$ cat src/rtl/rx_ordering_arbiter_if.sv
// Head/descriptor bundle between the RX class buffers, the ordering arbiter and the dispatcher.
// bypass_total/drain_total exist only when RX_ORDERING_STATS_EN is defined.
interface rx_ordering_arbiter_if #(
    parameter int ID_W  = 16,
    parameter int SEQ_W = 8
);
    logic             p_valid, np_valid, cpl_valid;
    logic             p_ro, np_ro, cpl_ro;
    logic             p_ido, np_ido, cpl_ido;
    logic [ID_W-1:0]  p_id, np_id, cpl_id;
    logic [SEQ_W-1:0] p_seq, np_seq, cpl_seq;
    logic             p_sink_rdy, np_sink_rdy, cpl_sink_rdy;
    logic             p_pop, np_pop, cpl_pop;
    logic             out_valid;
    logic [1:0]       out_class;
    logic [SEQ_W-1:0] out_seq;
    logic             out_ready;
    logic             starve_drain;
`ifdef RX_ORDERING_STATS_EN
    logic [15:0]      bypass_total;
    logic [15:0]      drain_total;
`endif

    modport master (
        output p_valid, np_valid, cpl_valid, p_ro, np_ro, cpl_ro,
        output p_ido, np_ido, cpl_ido, p_id, np_id, cpl_id,
        output p_seq, np_seq, cpl_seq, p_sink_rdy, np_sink_rdy, cpl_sink_rdy,
        output out_ready,
        input  p_pop, np_pop, cpl_pop, out_valid, out_class, out_seq, starve_drain
`ifdef RX_ORDERING_STATS_EN
        , input bypass_total, drain_total
`endif
    );

    modport slave (
        input  p_valid, np_valid, cpl_valid, p_ro, np_ro, cpl_ro,
        input  p_ido, np_ido, cpl_ido, p_id, np_id, cpl_id,
        input  p_seq, np_seq, cpl_seq, p_sink_rdy, np_sink_rdy, cpl_sink_rdy,
        input  out_ready,
        output p_pop, np_pop, cpl_pop, out_valid, out_class, out_seq, starve_drain
`ifdef RX_ORDERING_STATS_EN
        , output bypass_total, drain_total
`endif
    );
endinterface

$ cat src/rtl/rx_ordering_arbiter.sv
// RX ordering arbiter: grants one P/NP/CPL head per cycle under PCIe pass rules; stats via RX_ORDERING_STATS_EN.
// Latency: pop pulses in the grant cycle, descriptor valid on the following cycle.
// Backpressure: descriptor held while out_valid & !out_ready; no grant until the stage frees.
module rx_ordering_arbiter #(
    parameter int ID_W       = 16,
    parameter int SEQ_W      = 8,
    parameter int MAX_BYPASS = 4
) (
    input  logic                 clk,
    input  logic                 arst,
    rx_ordering_arbiter_if.slave bus
);
    localparam int CNT_W = $clog2(MAX_BYPASS + 1);
    localparam logic [CNT_W-1:0] CNT_MAX = CNT_W'(MAX_BYPASS);
    localparam int P   = 0;
    localparam int NP  = 1;
    localparam int CPL = 2;

    typedef enum logic {NORMAL, DRAIN} state_e;

    state_e           state_q, state_d;
    logic [CNT_W-1:0] cnt_q, cnt_d;
    logic [1:0]       tgt_q, tgt_d;
    logic [SEQ_W-1:0] tgt_seq_q, tgt_seq_d;
    logic             out_vld_q, out_vld_d;
    logic [1:0]       out_cls_q, out_cls_d;
    logic [SEQ_W-1:0] out_seq_q, out_seq_d;

    logic [2:0]       vld, rdy, ro, ido;
    logic [ID_W-1:0]  id  [3];
    logic [SEQ_W-1:0] seq [3];
    logic [2:0]       oldest, elig, sel, pop_v;
    logic [1:0]       old_idx, sel_cls;
    logic [SEQ_W-1:0] old_seq, sel_seq;
    logic             free, grant, sel_is_oldest, tgt_present;

    assign vld = {bus.cpl_valid, bus.np_valid, bus.p_valid};
    assign rdy = {bus.cpl_sink_rdy, bus.np_sink_rdy, bus.p_sink_rdy};
    assign ro  = {bus.cpl_ro, bus.np_ro, bus.p_ro};
    assign ido = {bus.cpl_ido, bus.np_ido, bus.p_ido};
    assign id[P]    = bus.p_id;
    assign id[NP]   = bus.np_id;
    assign id[CPL]  = bus.cpl_id;
    assign seq[P]   = bus.p_seq;
    assign seq[NP]  = bus.np_seq;
    assign seq[CPL] = bus.cpl_seq;

    // Wrapping age compare: a is older than b when (a - b) lands in the upper half.
    function automatic logic older(input logic [SEQ_W-1:0] a, input logic [SEQ_W-1:0] b);
        logic [SEQ_W-1:0] diff;
        diff = a - b;
        return diff[SEQ_W-1];
    endfunction

    always_comb begin
        oldest = vld;
        elig   = vld & rdy;
        for (int x = 0; x < 3; x++) begin
            for (int y = 0; y < 3; y++) begin
                if (x != y && vld[y]) begin
                    if (!older(seq[x], seq[y])) oldest[x] = 1'b0;
                    // Only NP/CPL over an older P can be blocked.
                    if (older(seq[y], seq[x]) && y == P && x != P &&
                        !((ro[x] && ro[P]) || (ido[x] && ido[P] && (id[x] != id[P]))))
                        elig[x] = 1'b0;
                end
            end
        end
    end

    always_comb begin
        old_idx     = 2'd0;
        old_seq     = '0;
        tgt_present = 1'b0;
        sel_cls     = 2'd0;
        sel_seq     = '0;
        sel         = '0;
        for (int i = 0; i < 3; i++) begin
            if (oldest[i]) begin
                old_idx = 2'(i);
                old_seq = seq[i];
            end
            if (tgt_q == 2'(i)) tgt_present = vld[i] && (seq[i] == tgt_seq_q);
        end

        if (state_q == DRAIN) begin
            if (tgt_present) sel = oldest & rdy;
        end else if (|(oldest & elig)) begin
            sel = oldest & elig;
        end else if (elig[P]) begin
            sel = 3'b001;
        end else if (elig[CPL]) begin
            sel = 3'b100;
        end else if (elig[NP]) begin
            sel = 3'b010;
        end

        free          = !out_vld_q || bus.out_ready;
        grant         = free && (|sel) && !arst;
        pop_v         = grant ? sel : 3'b000;
        sel_is_oldest = |(sel & oldest);
        for (int i = 0; i < 3; i++) begin
            if (sel[i]) begin
                sel_cls = 2'(i + 1);
                sel_seq = seq[i];
            end
        end

        state_d   = state_q;
        cnt_d     = cnt_q;
        tgt_d     = tgt_q;
        tgt_seq_d = tgt_seq_q;
        out_vld_d = out_vld_q;
        out_cls_d = out_cls_q;
        out_seq_d = out_seq_q;

        if (free) begin
            out_vld_d = grant;
            out_cls_d = grant ? sel_cls : 2'd0;
            out_seq_d = grant ? sel_seq : '0;
        end

        case (state_q)
            NORMAL: begin
                if (grant) begin
                    if (sel_is_oldest) begin
                        cnt_d = '0;
                    end else begin
                        if (cnt_q != CNT_MAX) cnt_d = cnt_q + 1'b1;
                        // Remember which head we are draining for, so its vanishing can be detected.
                        if (cnt_d == CNT_MAX) begin
                            state_d   = DRAIN;
                            tgt_d     = old_idx;
                            tgt_seq_d = old_seq;
                        end
                    end
                end
            end
            DRAIN: begin
                if (!tgt_present || grant) begin
                    state_d = NORMAL;
                    cnt_d   = '0;
                end
            end
            default: state_d = NORMAL;
        endcase
    end

    always_ff @(posedge clk or posedge arst) begin
        if (arst) begin
            state_q   <= NORMAL;
            cnt_q     <= '0;
            tgt_q     <= 2'd0;
            tgt_seq_q <= '0;
            out_vld_q <= 1'b0;
            out_cls_q <= 2'd0;
            out_seq_q <= '0;
        end else begin
            state_q   <= state_d;
            cnt_q     <= cnt_d;
            tgt_q     <= tgt_d;
            tgt_seq_q <= tgt_seq_d;
            out_vld_q <= out_vld_d;
            out_cls_q <= out_cls_d;
            out_seq_q <= out_seq_d;
        end
    end

    assign bus.p_pop        = pop_v[P];
    assign bus.np_pop       = pop_v[NP];
    assign bus.cpl_pop      = pop_v[CPL];
    assign bus.out_valid    = out_vld_q;
    assign bus.out_class    = out_cls_q;
    assign bus.out_seq      = out_seq_q;
    assign bus.starve_drain = (state_q == DRAIN);

`ifdef RX_ORDERING_STATS_EN
    logic [15:0] byp_tot_q, byp_tot_d, drn_tot_q, drn_tot_d;

    always_comb begin
        byp_tot_d = byp_tot_q;
        drn_tot_d = drn_tot_q;
        if (grant && !sel_is_oldest && byp_tot_q != 16'hFFFF) byp_tot_d = byp_tot_q + 16'd1;
        if (state_q == NORMAL && state_d == DRAIN && drn_tot_q != 16'hFFFF) drn_tot_d = drn_tot_q + 16'd1;
    end

    always_ff @(posedge clk or posedge arst) begin
        if (arst) begin
            byp_tot_q <= '0;
            drn_tot_q <= '0;
        end else begin
            byp_tot_q <= byp_tot_d;
            drn_tot_q <= drn_tot_d;
        end
    end

    assign bus.bypass_total = byp_tot_q;
    assign bus.drain_total  = drn_tot_q;
`endif
endmodule

$ cat src/flat_wrapper.sv
// flat-port wrapper written by rule: the top's interface ports become plain ports
module rx_ordering_arbiter_flat 
#(
    parameter int ID_W       = 16,
    parameter int SEQ_W      = 8,
    parameter int MAX_BYPASS = 4
)
  (clk, arst, bus_p_valid, bus_np_valid, bus_cpl_valid, bus_p_ro, bus_np_ro, bus_cpl_ro, bus_p_ido, bus_np_ido, bus_cpl_ido, bus_p_id, bus_np_id, bus_cpl_id, bus_p_seq, bus_np_seq, bus_cpl_seq, bus_p_sink_rdy, bus_np_sink_rdy, bus_cpl_sink_rdy, bus_out_ready, bus_p_pop, bus_np_pop, bus_cpl_pop, bus_out_valid, bus_out_class, bus_out_seq, bus_starve_drain);
  rx_ordering_arbiter_if #(.ID_W(ID_W), .SEQ_W(SEQ_W)) bus_i ();
  input  logic clk;
  input  logic arst;
  input wire logic [$bits(bus_i.p_valid)-1:0] bus_p_valid;
  input wire logic [$bits(bus_i.np_valid)-1:0] bus_np_valid;
  input wire logic [$bits(bus_i.cpl_valid)-1:0] bus_cpl_valid;
  input wire logic [$bits(bus_i.p_ro)-1:0] bus_p_ro;
  input wire logic [$bits(bus_i.np_ro)-1:0] bus_np_ro;
  input wire logic [$bits(bus_i.cpl_ro)-1:0] bus_cpl_ro;
  input wire logic [$bits(bus_i.p_ido)-1:0] bus_p_ido;
  input wire logic [$bits(bus_i.np_ido)-1:0] bus_np_ido;
  input wire logic [$bits(bus_i.cpl_ido)-1:0] bus_cpl_ido;
  input wire logic [$bits(bus_i.p_id)-1:0] bus_p_id;
  input wire logic [$bits(bus_i.np_id)-1:0] bus_np_id;
  input wire logic [$bits(bus_i.cpl_id)-1:0] bus_cpl_id;
  input wire logic [$bits(bus_i.p_seq)-1:0] bus_p_seq;
  input wire logic [$bits(bus_i.np_seq)-1:0] bus_np_seq;
  input wire logic [$bits(bus_i.cpl_seq)-1:0] bus_cpl_seq;
  input wire logic [$bits(bus_i.p_sink_rdy)-1:0] bus_p_sink_rdy;
  input wire logic [$bits(bus_i.np_sink_rdy)-1:0] bus_np_sink_rdy;
  input wire logic [$bits(bus_i.cpl_sink_rdy)-1:0] bus_cpl_sink_rdy;
  input wire logic [$bits(bus_i.out_ready)-1:0] bus_out_ready;
  output wire logic [$bits(bus_i.p_pop)-1:0] bus_p_pop;
  output wire logic [$bits(bus_i.np_pop)-1:0] bus_np_pop;
  output wire logic [$bits(bus_i.cpl_pop)-1:0] bus_cpl_pop;
  output wire logic [$bits(bus_i.out_valid)-1:0] bus_out_valid;
  output wire logic [$bits(bus_i.out_class)-1:0] bus_out_class;
  output wire logic [$bits(bus_i.out_seq)-1:0] bus_out_seq;
  output wire logic [$bits(bus_i.starve_drain)-1:0] bus_starve_drain;
  assign bus_i.p_valid = bus_p_valid;
  assign bus_i.np_valid = bus_np_valid;
  assign bus_i.cpl_valid = bus_cpl_valid;
  assign bus_i.p_ro = bus_p_ro;
  assign bus_i.np_ro = bus_np_ro;
  assign bus_i.cpl_ro = bus_cpl_ro;
  assign bus_i.p_ido = bus_p_ido;
  assign bus_i.np_ido = bus_np_ido;
  assign bus_i.cpl_ido = bus_cpl_ido;
  assign bus_i.p_id = bus_p_id;
  assign bus_i.np_id = bus_np_id;
  assign bus_i.cpl_id = bus_cpl_id;
  assign bus_i.p_seq = bus_p_seq;
  assign bus_i.np_seq = bus_np_seq;
  assign bus_i.cpl_seq = bus_cpl_seq;
  assign bus_i.p_sink_rdy = bus_p_sink_rdy;
  assign bus_i.np_sink_rdy = bus_np_sink_rdy;
  assign bus_i.cpl_sink_rdy = bus_cpl_sink_rdy;
  assign bus_i.out_ready = bus_out_ready;
  assign bus_p_pop = bus_i.p_pop;
  assign bus_np_pop = bus_i.np_pop;
  assign bus_cpl_pop = bus_i.cpl_pop;
  assign bus_out_valid = bus_i.out_valid;
  assign bus_out_class = bus_i.out_class;
  assign bus_out_seq = bus_i.out_seq;
  assign bus_starve_drain = bus_i.starve_drain;
  rx_ordering_arbiter #(.ID_W(ID_W), .SEQ_W(SEQ_W), .MAX_BYPASS(MAX_BYPASS)) u_core (.clk(clk), .arst(arst), .bus(bus_i));
endmodule
$ cat config.mk
export PLATFORM = ihp-sg13g2
export DESIGN_NAME = rx_ordering_arbiter_flat
export DESIGN_NICKNAME = d
export VERILOG_FILES = /design/src/rtl/rx_ordering_arbiter_if.sv /design/src/rtl/rx_ordering_arbiter.sv /design/src/flat_wrapper.sv
export SDC_FILE = /design/constraint.sdc
export NUM_CORES = 1
export LEC_CHECK = 0
export BUFFER_PORTS_ARGS = -buffer_cell sg13g2_buf_4
export CAP_MARGIN = 10
export CORE_ASPECT_RATIO = 0.75
export CORE_MARGIN = 25
export CORE_UTILIZATION = 45
export CTS_CLUSTER_SIZE = 7
export DETAILED_ROUTE_END_ITERATION = 7
export PLACE_DENSITY = 0.69
export SLEW_MARGIN = 40
export SYNTH_ARGS = -nofsm -noshare
export SYNTH_HDL_FRONTEND = slang
export SYNTH_SLANG_ARGS = --single-unit
$ cat constraint.sdc
create_clock -name clk -period 2.98 [get_ports clk]
set_input_delay 0.596 -clock clk [delete_from_list [all_inputs] [get_ports clk]]
set_output_delay 0.596 -clock clk [all_outputs]
set_load 0.01 [all_outputs]
==> flow_metrics.env, run 1 <==
export IMPL_worst_pin_slew_ps=361.8
export IMPL_critPathLaunchType="primary input"
export IMPL_dp_cells=546
export IMPL_synth_cells=457
export IMPL_internal_power_uw=1003
export IMPL_rsz0062_at_grt="no"
export IMPL_combPwrFrac=0.433
export IMPL_drc_errors=0
export IMPL_slew_viol_final=0
export IMPL_io_buffers=101
export IMPL_power_share_clock=0.098
export IMPL_first_global_vias=3873
export IMPL_area_growth_syn_to_layout_pct=23.47
export IMPL_synth_distinct_cells=36
export IMPL_drv_fanout=0
export IMPL_gp_congestion=0.5315
export IMPL_hold_slack_ps=323.4
export IMPL_die_width_um=182.5
export IMPL_cp_end_kind="primary output"
export IMPL_cts_sinks=25
export IMPL_p_leak_uw=0.3640
export IMPL_synth_area_leader_cell="dfrbpq_1"
export IMPL_drt_first_pass_iters=4
export IMPL_clockBufferDepth=2
export IMPL_cts_tree="done"
export IMPL_dieArea_mm2=0.02725
export IMPL_routed_wl_um=16710
export IMPL_grt_pass1_wl_um=25600
export IMPL_ctsHtreeMaxLevel=2
export IMPL_setup_viol=0
export IMPL_critPathMaxFanout=7
export IMPL_ir_drop_mv=2.762
export IMPL_crit_type="in -> out"
export IMPL_diodes=0
export IMPL_relSlewSlack=0.8557
export IMPL_grt_max_degree=9
export IMPL_pwr_share_seq=0.469
export IMPL_ys_ff_latch=25
export IMPL_worst_clock_skew_ps=4.708
export IMPL_power_density_mw_per_mm2=202.3
export IMPL_drt_initial_drc_count=231
export IMPL_antenna_found_initial=0
export IMPL_routedWlPerCell_um=30.16
export IMPL_status="completed"
export IMPL_ys_seq_area_frac=0.2068
export IMPL_cap_violations=0
export IMPL_ant_nets=0
export IMPL_layout_drive_gt1_share=0.2130
export IMPL_dieHeight_um=149.4
export IMPL_routed_via_density=6.516
export IMPL_dpl_hpwl_um=14280
export IMPL_insertion_delay_ps=200
export IMPL_final_hold_violation_count=0
export IMPL_nWellTaps=0
export IMPL_max_clock_freq_mhz=352.3
export IMPL_synth_area_leaders="dfrbpq_1 (21%), xor2_1 (9.1%), a221oi_1 (8.3%)"
export IMPL_fp_row_count=25
export IMPL_yosysWarnings=1
export IMPL_synthesis_area_mm2=0.005922
export IMPL_yosysMostFrequentCell="nand2_1"
export IMPL_synthTopCellsByCount="nand2_1 (47), xor2_1 (37), a221oi_1 (34), xnor2_1 (29)"
export IMPL_syn_avg_cell_area_um2=12.96
export IMPL_period_minus_slack_ps=2839
export IMPL_post_route_period_util=0.9525
export IMPL_num_vias=3610
export IMPL_rr_worst_depth=12
export IMPL_grt_overflow_total=0
export IMPL_p_switching_uw=475.5
export IMPL_min_path_cells=1
export IMPL_r2r_setup_slack_ps=820
export IMPL_ios=102
export IMPL_netSwitchingFraction=0.3215
export IMPL_crit_required_ps=2380
export IMPL_cts_reportedPaths_clkPinSlew_ps=50
export IMPL_totalPowerFinal_uw=1479
export IMPL_layout_nets=640
export IMPL_synth_top_area_share=0.2068
export IMPL_synth_nets=544
export IMPL_grt_usage=0.08171
export IMPL_synth_ff_type="dfrbpq_1"
export IMPL_hp_class="reg -> reg"
export IMPL_cts_buffers=5
export IMPL_start_util=0.4748
export IMPL_stdcell_count=554
export IMPL_fin_tns_setup_ps=0
export IMPL_core_area_mm2=0.01247
export IMPL_arrival_ps=2240
export IMPL_cts_root_buffer="buf_4"
-- metrics by stage --
| stage | setup WS [ps] | instance area [um^2] | utilization |
|---|---|---|---|
| floorplan | 433.5 | 5922 | - |
| global placement | 204.4 | 7221 | 0.5789 |
| detailed placement | 130.0 | 7221 | 0.5789 |
| CTS | 128.2 | 7310 | 0.5860 |
| global route | 13.18 | 7312 | 0.5862 |
| finish | 141.4 | 7312 | 0.5862 |
-- cells by family (layout without fill, tap and decap cells) --
group                     count (synthesis)  in the layout  synth area share
AOI/OAI and AO/OA                       105            105            0.2031
buffers and inverters                    62            159           0.08548
xor gates and xnor gates                 66             66            0.1618
and+or+nand+nor                         183            183            0.2938
muxes                                    16             16           0.04902
DFF                                      25             25            0.2068
-- path summary, 6_finish.rpt --
check | startpoint | to
hold reg to reg | u_core.bus.out_class[1]$_DFFE_PP0P_ | u_core.bus.out_class[1]$_DFFE_PP0P_
hold / removal | u_core.bus.out_class[1]$_DFFE_PP0P_ | u_core.bus.out_class[1]$_DFFE_PP0P_
min in group asynchronous | arst | u_core.bus.out_class[1]$_DFFE_PP0P_
setup / recovery | bus_p_seq[3] | bus_cpl_pop
max in group asynchronous | arst | u_core.tgt_q[0]$_DFFE_PP0P_
setup reg to reg | u_core.tgt_seq_q[1]$_DFFE_PP0P_ | u_core.bus.out_seq[4]$_DFFE_PP0P_
-- cell type report --
class                           count  area [um^2]
Inverter                           22        127.0
Multi-Input combinational cell    370         4191
Clock inverter                      3        16.33
Timing Repair Buffer              129         1680
Clock buffer                        5        72.58
Sequential cell                    25         1225
Fill cell                         727         5162
-- placed cells by master, fill, tap and decap left out, types with 3 or more instances in the layout --
cell type / instances
a21o_1: 12
a21oi_1: 27
a221oi_1: 34
a22oi_1: 9
and2_1: 12
and3_1: 4
and4_1: 4
buf_1: 25
buf_4: 107
dfrbpq_1: 25
inv_1: 23
mux2_1: 16
nand2_1: 47
nand2b_1: 21
nand3_1: 13
nand4_1: 16
nor2_1: 13
nor2b_1: 14
nor3_1: 8
nor4_1: 10
nor4_2: 3
o21ai_1: 22
or2_1: 4
or4_1: 7
xnor2_1: 29
xor2_1: 37
-- power by group through the flow --
stage | logic, uW | clock network [uW] | registers, uW
2_1_floorplan | 433 | 0 | 677
3_3_place_gp | 622 | 0 | 696
3_5_place_dp | 628 | 0 | 700
5_1_grt | 699 | 162 | 705
4_1_cts | 633 | 148 | 694
6_report | 640 | 145 | 694
-- worst max-delay path, stage by stage --
cell	delay, ps
buf_4	70
nor2b_1	90
or3_1	190
nor4_2	300
or4_1	160
nand4_1	150
buf_1	130
a21oi_1	140
a22oi_1	150
nor2_1	120
buf_4	130
-- state kept, by name, indices dropped and copies added (netlist names) --
register and flops:
u_core.tgt_seq_q 8, u_core.bus.out_seq 8, u_core.cnt_q 3, u_core.bus.out_valid 1
u_core.bus.out_class 2, u_core.bus.starve_drain 1, u_core.tgt_q 2
-- metal layers --
layer   part of all wire  wire length (um)  vias up  track usage
Metal3              0.47              7921       92       0.1383
Metal2              0.50              8332     1671       0.1953
Metal1                 -                 -     1847            -
Metal4             0.027               452        0            0
Metal5                 0                 0        -            0
-- repair_timing --
item / CTS / global route
resized for setup: 0 / 1
setup buffers: 0 / 0
hold buffers: 0 / 0
endpoints found under the setup margin: 0 / 2
Note: power is estimated with default switching activity, not from simulation.
==> run 2, diff against run 1 <==
- BUFFER_PORTS_ARGS: -buffer_cell sg13g2_buf_4 -> -buffer_cell sg13g2_buf_2
==> run 2 against run 1 <==
Effect of this change:
- sequential cell count did not move
- clock-buffer cell count unchanged
- critical path depth increased by 1
- die area unchanged
- utilization fell by 3.9 points
==> flow_metrics.env, run 2 (synthesis gave the netlist of run 1 again) <==
export IMPL_seqCellArea_mm2=0.001225
export IMPL_crit_required_ps=2380
export IMPL_drv_fanout=0
export IMPL_ctsHtreeMaxLevel=2
export IMPL_ir_drop_mv=2.858
export IMPL_ant_nets=0
export IMPL_cap_violations=0
export IMPL_cts_reportedPaths_clkPinSlew_ps=50
export IMPL_die_width_um=182.5
export IMPL_final_cell_mix="buf_2 (102), nand2_1 (47), xor2_1 (37)"
export IMPL_fin_tns_setup_ps=0
export IMPL_post_route_period_util=0.9594
export IMPL_cp_slowest_cell="or4_1"
export IMPL_cts_buffers=5
export IMPL_crit_type="in -> out"
export IMPL_placed_cell_area_mm2=0.006695
export IMPL_setup_viol=0
export IMPL_max_stage_delay_ps=290
export IMPL_max_clock_freq_mhz=349.8
export IMPL_power_share_clock=0.098
export IMPL_layout_commonest_cell="buf_2"
export IMPL_hp_class="reg -> reg"
export IMPL_clockBufferDepth=2
export IMPL_dieArea_mm2=0.02725
export IMPL_routed_wl_um=16580
export IMPL_core_area_mm2=0.01247
export IMPL_insertion_delay_ps=200
export IMPL_nWellTaps=0
export IMPL_num_vias=3645
export IMPL_fill_cells=749
export IMPL_io_buffers=101
export IMPL_dpl_hpwl_um=13990
export IMPL_antenna_found_initial=0
export IMPL_pwr_share_seq=0.481
export IMPL_worst_pin_slew_ps=404.5
export IMPL_crit_path_cell_trace="buf_2 -> buf_1 -> nand2b_1 -> nand3_1 -> or4_1 -> nand3_1 -> nand4_1 -> and4_1 -> nor4_2 -> nor2_2 -> inv_4 -> buf_2"
export IMPL_power_density_mw_per_mm2=211.5
export IMPL_ios=102
export IMPL_status="completed"
export IMPL_fin_area_mm2=0.006820
export IMPL_cts_sinks=25
export IMPL_p_leak_uw=0.3850
export IMPL_internal_power_uw=969.3
export IMPL_period_minus_slack_ps=2859
export IMPL_routedWlPerCell_um=29.55
export IMPL_layout_nets=647
export IMPL_relSlewSlack=0.8387
export IMPL_rsz0062_at_grt="no"
export IMPL_final_hold_violation_count=0
export IMPL_arrival_ps=2260
export IMPL_first_global_vias=3872
export IMPL_cts_root_buffer="buf_4"
export IMPL_worst_clock_skew_ps=3.883
export IMPL_wl_metal2_um=8223
export IMPL_cts_tree="done"
export IMPL_postCtsHoldBufs=0
export IMPL_route_metal4_wl_um=432
export IMPL_grt_pass1_wl_um=25610
export IMPL_drt_initial_drc_count=256
export IMPL_area_growth_syn_to_layout_pct=15.17
export IMPL_layout_drive_gt1_share=0.2086
export IMPL_grt_max_degree=9
export IMPL_fp_row_count=25
export IMPL_drt_first_pass_iters=4
export IMPL_slew_viol_final=0
export IMPL_p_switching_uw=472.8
export IMPL_metal3_length_um=7891
export IMPL_diodes=0
export IMPL_combPwrFrac=0.421
export IMPL_start_util=0.4748
export IMPL_drc_errors=0
export IMPL_critPathMaxFanout=8
export IMPL_critPathLaunchType="primary input"
export IMPL_r2r_setup_slack_ps=900
export IMPL_grt_overflow_total=0
export IMPL_grt_usage=0.08142
export IMPL_dieHeight_um=149.4
export IMPL_netSwitchingFraction=0.3278
export IMPL_routed_via_density=6.497
export IMPL_gp_congestion=0.5397
export IMPL_cp_end_kind="primary output"
export IMPL_multi_input_area_mm2=0.004191
-- run 2: cell types whose count changed in the layout (fill, tap and decap cells not counted) --
cell	before	now
buf_4	107	5
buf_1	25	33
buf_8	0	1
buf_2	2	102
-- run 2: layout make-up --
type	instances	area share
Sequential cell	25	0.1796
Multi-Input combinational cell	370	0.6145
Clock buffer	5	0.01064
Clock inverter	3	0.002394
Timing Repair Buffer	136	0.1742
Inverter	22	0.01862
-- run 2: per-layer routing --
metal,track usage,part of all wire
Metal5,0,0.0019
Metal4,0,0.026
Metal3,0.1389,0.48
Metal2,0.1932,0.50
-- run 2: power by group through the flow --
stage / Combinational, uW / Sequential [uW] / Clock (uW)
2_1_floorplan: 433 / 677 / 0
3_3_place_gp: 586 / 698 / 0
3_5_place_dp: 593 / 700 / 0
4_1_cts: 599 / 694 / 145
5_1_grt: 670 / 708 / 159
6_report: 608 / 693 / 141
-- run 2: what timing repair did --
item                       4_1_cts  5_1_grt
gates resized for setup          0        0
setup buffers                    0        5
setup endpoints to repair        0        3
-- run 2: path summary, 6_finish.rpt --
kind	end	startpoint	cells past startpoint
setup / recovery	bus_p_pop	bus_p_seq[4]	12
hold / removal	u_core.bus.out_class[1]$_DFFE_PP0P_	u_core.bus.out_class[1]$_DFFE_PP0P_	1
setup reg to reg	u_core.bus.out_seq[3]$_DFFE_PP0P_	u_core.tgt_seq_q[7]$_DFFE_PP0P_	12
hold reg to reg	u_core.bus.out_class[1]$_DFFE_PP0P_	u_core.bus.out_class[1]$_DFFE_PP0P_	1
max in group asynchronous	u_core.tgt_seq_q[3]$_DFFE_PP0P_	arst	4
min in group asynchronous	u_core.cnt_q[1]$_DFFE_PP0P_	arst	2
-- run 2: worst max-delay path: cells and delay by family --
kind | cells | cell delay (ps)
AND/OR/NAND/NOR | 8 | 1310
buffers and inverters | 4 | 360
-- run 2: through the flow --
| stage | util | power (uW) | setup slack, ps | hold slack (ps) | std cells |
|---|---|---|---|---|---|
| floorplan | - | 1110 | 433.5 | 316.9 | 457 |
| CTS | 0.5439 | 1438 | 87.38 | 320.9 | 556 |
| finish | 0.5468 | 1442 | 120.9 | 314.9 | 561 |
| global route | 0.5468 | 1537 | 18.62 | 330.3 | 561 |
| detailed placement | 0.5367 | 1294 | 90.94 | 306.9 | 548 |
| global placement | 0.5367 | 1283 | 196.7 | 299.9 | 548 |
==> run 3, diff against run 2 <==
- BUFFER_PORTS_ARGS: -buffer_cell sg13g2_buf_2 -> unset
- DONT_BUFFER_PORTS: unset -> 1
- PLACE_DENSITY: 0.69 -> unset
==> run 3 against run 2 <==
Effect of this change:
- sequential share of layout area increased by 3.3 points
- first-iteration DRC count is 13% higher
- die area stayed put
- clock-buffer cell count stayed put
- sequential power grew 2%
- register-to-register slack worse by 130 ps
- fmax is 3.1% higher
- power shrank 6.6%
- largest cell class unchanged
- cell count decreased by 21%
- clock skew is 3.2 ps higher
- worst setup slack better by 87 ps
==> flow_metrics.env, run 3 (synthesis gave the netlist of run 1 again) <==
export IMPL_status="completed"
export IMPL_period_minus_slack_ps=2772
export IMPL_fill_cells=790
export IMPL_cts_setup_buffers=0
export IMPL_drt_initial_drc_count=290
export IMPL_io_buffers=0
export IMPL_die_width_um=182.5
export IMPL_critPathMaxFanout=7
export IMPL_grt_usage=0.07690
export IMPL_multi_input_area_mm2=0.004191
export IMPL_drv_fanout=0
export IMPL_timing_final_ws_setup_ps=207.9
export IMPL_grt_overflow_total=0
export IMPL_ant_nets=0
export IMPL_routedWlPerCell_um=36.14
export IMPL_layout_commonest_cell="nand2_1"
export IMPL_antenna_found_initial=0
export IMPL_insertion_delay_ps=200
export IMPL_nWellTaps=0
export IMPL_layout_drive_gt1_share=0.03401
export IMPL_r2r_setup_slack_ps=770
export IMPL_ctsHtreeMaxLevel=2
export IMPL_seqCellArea_mm2=0.001225
export IMPL_reg2reg_to="u_core.bus.out_seq[0]$_DFFE_PP0P_"
export IMPL_num_vias=3250
export IMPL_cts_root_buffer="buf_4"
export IMPL_placed_cell_area_mm2=0.005661
export IMPL_core_area_mm2=0.01247
export IMPL_first_global_vias=3356
export IMPL_fin_tns_setup_ps=0
export IMPL_drc_errors=0
export IMPL_final_cell_mix="nand2_1 (47), xor2_1 (37), a221oi_1 (34)"
export IMPL_area_growth_syn_to_layout_pct=-2.911
export IMPL_start_util=0.4748
export IMPL_max_stage_delay_ps=310
export IMPL_ir_drop_mv=5.758
export IMPL_p_leak_uw=0.4382
export IMPL_cts_resized=0
export IMPL_slew_viol_final=0
export IMPL_relSlewSlack=0.8525
export IMPL_dp_cells=433
export IMPL_routed_wl_um=15940
export IMPL_layout_nets=527
export IMPL_fp_row_count=25
export IMPL_routed_via_density=7.370
export IMPL_crit_type="in -> out"
export IMPL_setup_viol=0
export IMPL_cts_buffers=5
export IMPL_dieArea_mm2=0.02725
export IMPL_cts_tree="done"
export IMPL_crit_path_cell_trace="nor2b_1 -> or3_1 -> nor4_2 -> or4_1 -> nand4_1 -> a21oi_1 -> a22oi_1 -> nor2_1"
export IMPL_stdcell_count=441
export IMPL_crit_required_ps=2380
export IMPL_critPathLaunchType="primary input"
export IMPL_power_density_mw_per_mm2=234.4
export IMPL_postCtsHoldBufs=0
export IMPL_r2r_start="u_core.tgt_seq_q[6]$_DFFE_PP0P_"
export IMPL_clockBufferDepth=2
export IMPL_hp_class="reg -> reg"
export IMPL_ios=102
export IMPL_post_route_period_util=0.9302
export IMPL_totalPowerFinal_uw=1348
export IMPL_worstSetupStartpoint="bus_cpl_seq[3]"
export IMPL_max_clock_freq_mhz=360.7
export IMPL_fin_area_mm2=0.005750
export IMPL_grt_pass1_wl_um=23810
export IMPL_arrival_ps=2180
export IMPL_cap_violations=0
export IMPL_rr_worst_depth=11
export IMPL_dpl_hpwl_um=13640
export IMPL_drt_first_pass_iters=4
export IMPL_cts_sinks=25
export IMPL_gp_congestion=0.6114
export IMPL_cp_slowest_cell="nor4_2"
export IMPL_rsz0062_at_grt="no"
export IMPL_pre_cts_slack_ps=164.5
export IMPL_cts_reportedPaths_clkPinSlew_ps=50
export IMPL_worst_pin_slew_ps=369.9
export IMPL_grt_max_degree=12
export IMPL_worst_clock_skew_ps=7.059
export IMPL_hold_start="u_core.bus.out_class[1]$_DFFE_PP0P_"
export IMPL_final_hold_violation_count=0
export IMPL_diodes=0
export IMPL_crit_end="bus_cpl_pop"
export IMPL_dieHeight_um=149.4
export IMPL_cp_end_kind="primary output"
run 3: cell count changes in the layout (fill, tap and decap cells not counted):
cell	change
buf_1	-18
buf_8	-1
buf_2	-101
run 3: power by group:
| group | total, uW | internal (uW) | switching, uW |
|---|---|---|---|
| Combinational | 495 | 241 | 254 |
| Clock | 144 | 65.2 | 78.0 |
| Sequential | 709 | 610 | 98.6 |
| Total | 1350 | 917 | 430 |
run 3: worst max-delay path: cells and delay by family:
kind	cells	cell delay, ps
AO/OA/AOI/OAI	2	370
AND/OR/NAND/NOR	6	1220
run 3: worst min path at each step:
stage,depth (start not counted),slack (ps),to
floorplan,1,320,u_core.bus.out_class[1]$_DFFE_PP0P_
global placement,1,340,u_core.tgt_q[0]$_DFFE_PP0P_
detailed placement,1,340,u_core.tgt_q[0]$_DFFE_PP0P_
CTS,1,360,u_core.tgt_q[0]$_DFFE_PP0P_
global route,1,370,u_core.bus.out_class[1]$_DFFE_PP0P_
finish,1,350,u_core.bus.out_class[1]$_DFFE_PP0P_
run 3: metrics by stage:
| step | hold slack, ps | utilization |
|---|---|---|
| after floorplan | 316.9 | - |
| after global placement | 337.5 | 0.4538 |
| after detailed placement | 343.6 | 0.4538 |
| after CTS | 356.8 | 0.4609 |
| after global routing | 369.6 | 0.4609 |
| final | 352.6 | 0.4609 |
run 3: routing by layer:
metal | share of wire | track usage | vias to the layer above | wire (um)
Metal5 | 0 | 0 | - | 0
Metal1 | - | - | 1618 | -
Metal2 | 0.50 | 0.1789 | 1557 | 7952
Metal3 | 0.48 | 0.1338 | 75 | 7623
Metal4 | 0.023 | 0 | 0 | 360
run 3: cell type report:
class / instances / area share
clock buffers: 5 / 0.01262
clock inverters: 3 / 0.002840
inverters: 22 / 0.02209
multi-input cells: 370 / 0.7289
flip-flops and latches: 25 / 0.2130
repair buffers: 16 / 0.02051
